$ cat config.mk
export PLATFORM = asap7
export DESIGN_NAME = ram_access_ctrl
export DESIGN_NICKNAME = d
export VERILOG_FILES = /design/src/rtl/cpu4_pkg.sv /design/src/rtl/ram_access_ctrl.sv
export SDC_FILE = /design/constraint.sdc
export NUM_CORES = 1
export LEC_CHECK = 0
export BUFFER_PORTS_ARGS = -buffer_cell BUFx4_ASAP7_75t_R
export CAP_MARGIN = 10
export CORE_MARGIN = 1.5
export CORE_UTILIZATION = 53
export CORNER = TC
export DETAILED_ROUTE_END_ITERATION = 6
export PLACE_DENSITY = 0.77
export SLEW_MARGIN = 20
export SYNTH_ARGS = -nofsm -noshare
export SYNTH_HDL_FRONTEND = slang
export SYNTH_SLANG_ARGS = --single-unit
$ cat constraint.sdc
# times in ps, capacitances in fF
create_clock -name clk -period 250 [get_ports clk]
set_clock_uncertainty 5 [all_clocks]
set_input_delay 25 -clock clk [delete_from_list [all_inputs] [get_ports clk]]
set_output_delay 25 -clock clk [all_outputs]
set_load 1 [all_outputs]
$ cat src/rtl/cpu4_pkg.sv
// Shared definitions for the 4-bit CPU datapath: word/address widths and the
// memory-access sequencer state encoding.
package cpu4_pkg;

    localparam int DATA_W = 4;
    localparam int ADDR_W = 4;

    typedef enum logic [2:0] {
        IDLE  = 3'd0,
        SETUP = 3'd1,
        WRITE = 3'd2,
        HOLD  = 3'd3,
        READ  = 3'd4,
        RESP  = 3'd5
    } mem_state_t;

endpackage

$ cat src/rtl/ram_access_ctrl.sv
// Memory-access sequencer between the control unit and the RAM. Address and
// write data are captured at acceptance (MAR/MDR) so every RAM pin is a flop.
module ram_access_ctrl #(
    parameter int DATA_W       = cpu4_pkg::DATA_W,
    parameter int ADDR_W       = cpu4_pkg::ADDR_W,
    parameter int WRITE_CYCLES = 1
) (
    input  logic              clk,
    input  logic              rst,
    input  logic              req_valid,
    output logic              req_ready,
    input  logic              req_we,
    input  logic [ADDR_W-1:0] req_addr,
    input  logic [DATA_W-1:0] req_wdata,
    output logic              rsp_valid,
    output logic [DATA_W-1:0] rsp_rdata,
    output logic              ram_cs,
    output logic              ram_write_en,
    output logic [ADDR_W-1:0] ram_addr,
    output logic [DATA_W-1:0] ram_din,
    input  logic [DATA_W-1:0] ram_dout
);
    import cpu4_pkg::*;

    if (WRITE_CYCLES < 1 || WRITE_CYCLES > 7) begin : gBadWriteCycles
        $fatal(1, "ram_access_ctrl: WRITE_CYCLES must lie in 1..7");
    end

    localparam logic [2:0] WR_LAST = 3'(WRITE_CYCLES - 1);

    mem_state_t        stateReg;
    logic [ADDR_W-1:0] marReg;
    logic [DATA_W-1:0] mdrReg;
    logic [DATA_W-1:0] rdataReg;
    logic              weReg;
    logic [2:0]        wrCntReg;
    logic              readyReg;
    logic              csReg;
    logic              wenReg;
    logic              rspValidReg;

    // Outputs are set on the edge that enters the state they belong to, so each
    // one is a plain flop. readyReg mirrors "in IDLE" but stays low under reset.
    always_ff @(posedge clk) begin
        if (rst) begin
            stateReg    <= IDLE;
            marReg      <= '0;
            mdrReg      <= '0;
            rdataReg    <= '0;
            weReg       <= 1'b0;
            wrCntReg    <= '0;
            readyReg    <= 1'b0;
            csReg       <= 1'b0;
            wenReg      <= 1'b0;
            rspValidReg <= 1'b0;
        end else begin
            rspValidReg <= 1'b0;
            case (stateReg)
                IDLE: begin
                    readyReg <= 1'b1;
                    if (readyReg && req_valid) begin
                        marReg   <= req_addr;
                        mdrReg   <= req_wdata;
                        weReg    <= req_we;
                        readyReg <= 1'b0;
                        csReg    <= 1'b1;
                        stateReg <= SETUP;
                    end
                end
                SETUP: begin
                    if (weReg) begin
                        wenReg   <= 1'b1;
                        wrCntReg <= WR_LAST;
                        stateReg <= WRITE;
                    end else begin
                        stateReg <= READ;
                    end
                end
                WRITE: begin
                    if (wrCntReg == 3'd0) begin
                        wenReg   <= 1'b0;
                        stateReg <= HOLD;
                    end else begin
                        wrCntReg <= wrCntReg - 3'd1;
                    end
                end
                HOLD: begin
                    // Writes answer with the stored word so rsp_rdata is always meaningful.
                    rdataReg    <= mdrReg;
                    csReg       <= 1'b0;
                    rspValidReg <= 1'b1;
                    stateReg    <= RESP;
                end
                READ: begin
                    rdataReg    <= ram_dout;
                    csReg       <= 1'b0;
                    rspValidReg <= 1'b1;
                    stateReg    <= RESP;
                end
                RESP: begin
                    readyReg <= 1'b1;
                    stateReg <= IDLE;
                end
                default: begin
                    readyReg <= 1'b0;
                    csReg    <= 1'b0;
                    wenReg   <= 1'b0;
                    stateReg <= IDLE;
                end
            endcase
        end
    end

    assign req_ready    = readyReg;
    assign rsp_valid    = rspValidReg;
    assign rsp_rdata    = rdataReg;
    assign ram_cs       = csReg;
    assign ram_write_en = wenReg;
    assign ram_addr     = marReg;
    assign ram_din      = mdrReg;

endmodule

==> results.cfg, run 1 <==
[floorplanning]
core_um2 = 29.7
rows = 20
start_util = 0.551
ios = 32
die_h_um = 8.56
die_area_um2 = 73.3
die_w_um = 8.56

[routing]
post_drt_wl_per_cell_um = 1.54
vias_per_cell = 5.94
drt_iter0_drc = 39
vias = 1176
finalWirelength_um = 304
drtPass1Iterations = 2
m3_length_um = 140
ant_nets = 0
drc = 0
wirelength_m2_um = 117
wl_m4_um = 26

[timing]
finalCritPeriodShare = 0.942
rsz0062_at_grt = no
relSlewSlack = 0.763
fin_setup_tns_ps = 0
fin_crit_ps = 236
finalHoldViolCount = 0
max_clock_freq_ghz = 4.25
setup_viol = 0
drv_slew = 0
worstMarginPinSlew_ps = 75.8

[synth]
synth_area_um2 = 16.4
synth_top_area_cell = DFFHQNx1
synthTopCellsByArea = DFFHQNx1 (41%), OA211x2 (8.5%), NAND2x1 (8.0%)
synth_nets = 140
yosysWarnings = 1
synth_flop_cell = DFFHQNx1
synth_common_cells = DFFHQNx1 (23), INVx1 (23), NAND2x1 (15), OA211x2 (12), OA21x2 (9)
async_flop_share = 0
ys_seq_elements = 23
avgSynthCellArea_um2 = 0.132
synth_seq_area_share = 0.409
synthCells = 124
yosys.area.top_type_share = 0.409
ys_types = 26

[layout]
final_area_um2 = 20.7
syn_to_final_growth_pct = 26.2
n_fill_cell = 153
drive_above_1_share = 0.424
multi_input_area_um2 = 7.65
diodes = 0
regArea_um2 = 6.71
layout.nets = 175

[setup_path]
path_class = flop to flop
critPathLaunchType = flop
cp.arrival_ps = 279
end_kind = flop
crit_fanout = 7
cp_data_required_time_ps = 294
ff2ff_path_depth = 4
regToRegSetupSlack_ps = 14

[clocking]
cts.hold.buffers_added = 1
cts.repair.resized = 0
cts_tree = done
numCtsBuffers = 3
cts.sinks = 23
htree_num_levels = 1
clockRootBuffer = BUFx2
clock_latency_ps = 48
postCtsSetupBuffers = 0
clock_path_buffers = 2
path_clk_slew_ps = 38

[pwr]
p_sw_frac = 0.269
internal_power_mw = 0.170
p_switching_mw = 0.0624
p_clk_frac = 0.208
p_leak_nw = 20.3
power_density_nw_per_um2 = 11200
power_frac_comb = 0.247
vdd_drop_max_v = 0.00585
p_seq_frac = 0.545

[global_route]
top_usage_layer = M2
track_usage = 0.0516
grtUsagem3 = 0.0980
use_m4 = 0.0211
grt_max_degree = 20
grtUsagem2 = 0.107
overflow = 0
grt_pass1_vias = 1125
grt_pass1_wl_um = 505

[placed_design]
io_buffers = 31
globalplace.congestion = 0.507
placed_area_um2 = 20.3
dp_hpwl_um = 242

[run]
cap_violations = 0

[run_status]
status = finished, final reports clean

[worst_hold_path]
holdPathStages = 3
hold_class = input port to flop
==> metrics by stage <==
stage               utilization  hold slack [ps]  cells  setup WS (ps)  power (mW)
finish                    0.695             1.40    198           14.5       0.232
global route              0.695            0.478    198           5.49       0.240
CTS                       0.695             1.14    198           14.5       0.234
detailed placement        0.683             49.9    193           17.7       0.189
global placement          0.683             49.8    193           20.9       0.188
floorplan                     -             34.4    124           23.0       0.171
==> layout by cell type, fill, tap and decap left out, types with 2 or more instances in the layout <==
master | netlist | routed
OA21x2 | 9 | 9
AND4x1 | 2 | 2
BUFx4 | 0 | 31
NOR2x1 | 4 | 4
NOR3x1 | 2 | 2
NAND2x1 | 15 | 15
AOI21x1 | 2 | 2
AOI221x1 | 3 | 3
BUFx6f | 3 | 2
AO21x1 | 7 | 7
OR4x1 | 2 | 2
OR3x1 | 2 | 2
BUFx2 | 2 | 5
AND3x1 | 3 | 3
INVx1 | 23 | 23
BUFx3 | 0 | 3
OA211x2 | 12 | 12
DFFHQNx1 | 23 | 23
==> layer usage <==
| layer | share of wire | vias up |
|---|---|---|
| M7 | 0 | - |
| M6 | 0 | 0 |
| M5 | 0.063 | 2 |
| M4 | 0.086 | 23 |
| M3 | 0.46 | 58 |
| M2 | 0.38 | 610 |
| M1 | - | 483 |
==> cell type report <==
cell class                 instances  area share
tap                               40      0.0564
sequential                        23       0.324
timing repair buffer              37       0.183
inverter                          24      0.0515
clock buffer                       4      0.0141
multi-input combinational         70       0.370
==> critical path, stage by stage (launching register included) <==
cell      delay (ps)
DFFHQNx1          79
INVx1             38
AND3x1            44
NOR2x1            32
OA211x2           39
==> worst paths after layout <==
kind | startpoint | end
max | stateReg[1] | rsp_rdata[3]
min | ram_dout[1] | rsp_rdata[1]
max reg2reg | stateReg[1] | rsp_rdata[3]
min reg2reg | rsp_rdata[1] | rsp_rdata[1]
==> power groups by stage <==
stage	registers [mW]	clock network [mW]	logic (mW)
floorplan	0.129	0	0.0418
global placement	0.131	0	0.0567
detailed placement	0.131	0	0.0572
CTS	0.126	0.0494	0.0578
global route	0.127	0.0522	0.0604
finish	0.126	0.0483	0.0573
==> flip-flops by register name, summed over array words and instances, names as in the netlist <==
name          count
ram_addr          4
ram_din           4
rsp_rdata         4
stateReg          3
wrCntReg          3
ram_cs            1
ram_write_en      1
req_ready         1
rsp_valid         1
weReg             1
==> cells by family (layout without fill, tap and decap cells) <==
kind of cell           Yosys count  after routing  share of synthesized area
AND/OR/NAND/NOR                 33             33                      0.198
AO/OA/AOI/OAI                   36             36                      0.260
XOR/XNOR                         1              1                    0.00979
buffers and inverters           31             65                      0.124
flip-flops                      23             23                      0.409
Note: power is estimated with default switching activity, not from simulation.
==> run 2: changes to the inputs <==
- CORE_UTILIZATION: 53 -> 36
- PLACE_DENSITY: 0.77 -> 0.56
- SKIP_CTS_REPAIR_TIMING: default -> 1
==> run 2 against run 1 <==
First-iteration DRC count decreased by 38%. Global-route usage shrank 0.90 points. Final cell count increased by 5.1%. Register-to-register slack better by 3 ps. Worst setup slack better by 3.2 ps. Via count increased by 1.5%. Clock-buffer cell count is the same. Critical endpoint is now wrCntReg[1]. Largest cell class unchanged. Largest power group unchanged.
==> results.cfg, run 2 (synthesis results as in run 1) <==
[run_status]
status = finished, final reports clean

[timing]
fin_crit_ps = 232
setup_viol = 0
relSlewSlack = 0.734
max_clock_freq_ghz = 4.30
finalCritPeriodShare = 0.929
fin_setup_tns_ps = 0
drv_slew = 0
worstMarginPinSlew_ps = 85.2
rsz0062_at_grt = no
finalHoldViolCount = 0
layout_setup_ws_ps = 17.7

[setup_path]
cp.arrival_ps = 269
cp_data_required_time_ps = 287
critPathLaunchType = flop
r2r-start = stateReg[0]
crit_fanout = 6
r2r-end = wrCntReg[1]
path_class = flop to flop
regToRegSetupSlack_ps = 18
end_kind = flop
ff2ff_path_depth = 4

[worst_hold_path]
holdPathStages = 3
hold_class = input port to flop
hp-start = ram_dout[1]
min_to = rsp_rdata[1]

[clocking]
cts.sinks = 23
path_clk_slew_ps = 39
cts_tree = done
clock_path_buffers = 2
clock_latency_ps = 49
htree_num_levels = 1
clockRootBuffer = BUFx2
numCtsBuffers = 3

[floorplanning]
rows = 24
die_w_um = 9.75
die_area_um2 = 95.0
die_h_um = 9.75
start_util = 0.378
core_um2 = 43.4
ios = 32

[routing]
wirelength_m2_um = 137
ant_nets = 0
finalWirelength_um = 335
wl_m4_um = 20
vias = 1194
drc = 0
drtPass1Iterations = 2
post_drt_wl_per_cell_um = 1.61
m3_length_um = 158
drt_iter0_drc = 24
vias_per_cell = 5.74

[placed_design]
place_ws_ps = 18.9
io_buffers = 31
dp_hpwl_um = 261
dp.cells = 201
globalplace.congestion = 0.493

[global_route]
track_usage = 0.0426
grt_pass1_wl_um = 522
overflow = 0
grt_max_degree = 20
grt_pass1_vias = 1130

[layout]
diodes = 0
final_common_cell = BUFx4
layout.nets = 177
finalNonFillerCells = 208
drive_above_1_share = 0.431
final_cell_mix = BUFx4 (31), INVx1 (23), DFFHQNx1 (23)
syn_to_final_growth_pct = 28.1

[run]
cap_violations = 0

[pwr]
p_leak_nw = 20.2
power_density_nw_per_um2 = 11100
finalPower_mw = 0.234
vdd_drop_max_v = 0.00251
[run 2: cell types whose count changed in the layout (fill, tap and decap cells not counted), sizes merged]
cell | previous run | this run
BUF | 41 | 43
[run 2: layout make-up]
type / count / area, um^2
clock buffers: 4 / 0.292
flip-flops and latches: 23 / 6.71
inverters: 24 / 1.06
repair buffers: 39 / 3.88
multi-input cells: 70 / 7.65
well taps: 48 / 1.40
fillers: 250 / 22.4
[run 2: worst max-delay path by stage]
| stage | cells past startpoint | slack (ps) | startpoint | to |
|---|---|---|---|---|
| 2_1_floorplan | 7 | 23 | stateReg[1] | ram_cs |
| 3_3_place_gp | 4 | 20 | stateReg[1] | wrCntReg[1] |
| 3_5_place_dp | 4 | 19 | stateReg[1] | wrCntReg[1] |
| 4_1_cts | 4 | 19 | stateReg[1] | rsp_rdata[0] |
| 5_1_grt | 4 | 9 | stateReg[1] | rsp_rdata[0] |
| 6_report | 4 | 18 | stateReg[0] | wrCntReg[1] |
[run 2: stage by stage]
stage	hold WS [ps]	utilization	instance area, um^2
6_report	1.43	0.484	21.0
5_1_grt	0.248	0.484	21.0
4_1_cts	-9.82	0.479	20.8
3_5_place_dp	50.9	0.472	20.5
3_3_place_gp	50.9	0.472	20.5
2_1_floorplan	34.4	-	16.4
[run 2: worst max-delay path, cell delays in order, from the launching register on]
cell and delay (ps):
DFFHQNx1 76, INVx1 29, AND4x1 55, OA211x2 37, OA21x2 21
[run 2: metal layers]
layer	global-route usage	share of wire
M7	0	0
M4	0.0147	0.060
M5	0.0213	0.054
M3	0.0820	0.47
M2	0.0892	0.41
M6	0	0
[run 2: power breakdown]
part,leakage [nW],internal [mW],total [mW],switching [mW]
Sequential,5.10,0.120,0.126,0.00632
Combinational,14.9,0.0336,0.0582,0.0246
Clock,0.273,0.0164,0.0493,0.0329
==> run 3: changes to the inputs <==
- ABC_CLOCK_PERIOD_IN_PS: default -> 220
- CORE_UTILIZATION: 36 -> 53
- PLACE_DENSITY: 0.56 -> 0.77
- clock period: 250 -> 220 ps (I/O delays scaled with it)
==> run 3 against run 2 <==
Final cell count rose by 5.3%. Sequential power up 13%. Sequential share of layout area fell by 2.2 points. Maximum frequency grew 1.2%. Clock-buffer cell count unchanged. Register-to-register slack got worse by 27 ps. The run now ends with setup timing unresolved. Largest cell class unchanged. Cell area up 7.4%. Critical path type unchanged. Wire length fell by 4.5%. Utilization rose by 27 points. Die area shrank 23%. Critical path depth increased by 2.
==> results.cfg, run 3 (synthesis results as in run 1) <==
[setup_path]
end_kind = flop
crit_family = simple AND/OR/NAND/NOR gates
crit_buf_inv = 2
ff2ff_path_depth = 6
slowest_delay_ps = 63
critPathLaunchType = flop
r2r-end = ram_addr[1]
r2r-start = stateReg[1]
cp.arrival_ps = 263
cp_cell_sequence = BUFx3, NAND2x2, OR4x1, BUFx6f, NAND2x1, OA211x2
regToRegSetupSlack_ps = -9
critPathLaunch = stateReg[1]
crit_fanout = 19
critPathSlowestCell = DFFHQNx1
path_class = flop to flop
cp_data_required_time_ps = 254

[global_route]
grt_pass1_wl_um = 517
grt_pass1_vias = 1168
grt_max_degree = 20
overflow = 0
track_usage = 0.0517

[timing]
rsz0062_at_grt = yes
max_clock_freq_ghz = 4.36
layout_setup_ws_ps = -9.47
drv_slew = 0
worstMarginPinSlew_ps = 54.3
finalCritPeriodShare = 1.04
relSlewSlack = 0.830
fin_setup_tns_ps = -80.3
fin_crit_ps = 229
whs_ps = 6.61
setup_viol = 11
finalHoldViolCount = 0

[layout]
n_fill_cell = 157
layout.nets = 196
final_common_cell = BUFx4
final_cell_mix = BUFx4 (31), DFFHQNx1 (23), INVx1 (21)
drive_above_1_share = 0.514
syn_to_final_growth_pct = 37.6
diodes = 0
final_area_um2 = 22.6

[clocking]
clockRootBuffer = BUFx2
clock_latency_ps = 49
cts.sinks = 23
htree_num_levels = 1
cts_tree = done
path_clk_slew_ps = 39
clock_path_buffers = 2
numCtsBuffers = 3

[pwr]
vdd_drop_max_v = 0.00696
finalPower_mw = 0.287
p_leak_nw = 23.1
power_density_nw_per_um2 = 12700

[routing]
vias_per_cell = 5.75
finalWirelength_um = 320
drc = 0
ant_nets = 0
vias = 1260
m3_length_um = 160
wl_m4_um = 26
wirelength_m2_um = 117
drt_iter0_drc = 30
drtPass1Iterations = 3
post_drt_wl_per_cell_um = 1.46

[floorplanning]
die_area_um2 = 73.3
start_util = 0.551
rows = 20
die_w_um = 8.56
die_h_um = 8.56
core_um2 = 29.7
ios = 32

[placed_design]
globalplace.congestion = 0.512
placed_area_um2 = 20.8
io_buffers = 31
place_ws_ps = -12.7
dp_hpwl_um = 246

[worst_hold_path]
holdPathStages = 4
hp-start = rst
hold_class = input port to flop
min_to = wrCntReg[2]

[run_status]
violations = setup timing
status = finished with violations

[run]
cap_violations = 0
[run 3: worst register-to-register path, stage delays in order, from the launching register on]
cell and delay (ps):
DFFHQNx1 63, BUFx3 23, NAND2x2 13, OR4x1 43, BUFx6f 29, NAND2x1 16
OA211x2 28
[run 3: worst max path at each step]
stage	to	slack, ps	cells past startpoint
2_1_floorplan	ram_cs	-6	7
3_3_place_gp	rsp_rdata[3]	-7	5
3_5_place_dp	rsp_rdata[3]	-13	5
4_1_cts	rsp_rdata[1]	-15	6
5_1_grt	ram_din[1]	-14	6
6_report	ram_addr[1]	-9	6
[run 3: area by class of cell]
class	instances	area, um^2	area share
clock buffers	4	0.423	0.0187
repair buffers	58	5.44	0.241
inverters	24	1.09	0.0485
well taps	40	1.17	0.0517
multi-input cells	70	7.73	0.343
flip-flops and latches	23	6.71	0.297
[run 3: metrics by stage]
step,util,cells
after CTS,0.715,203
after global routing,0.758,219
after floorplan,-,124
after detailed placement,0.700,199
final,0.758,219
after global placement,0.700,199
[run 3: per-layer routing]
layer  global-route usage  vias to the layer above  share of wire
M7                      0                        -              0
M6                      0                        0              0
M5                 0.0236                        0          0.050
M4                 0.0216                       23          0.081
M3                 0.0992                       73           0.50
M2                  0.109                      639           0.37
M1                      -                      525              -
[run 3: where the power goes]
part	internal [mW]	switching (mW)	leakage, nW
clock	0.0332	0.0379	0.512
sequential	0.136	0.00629	5.10
combinational	0.0428	0.0305	17.5
total	0.212	0.0747	23.1
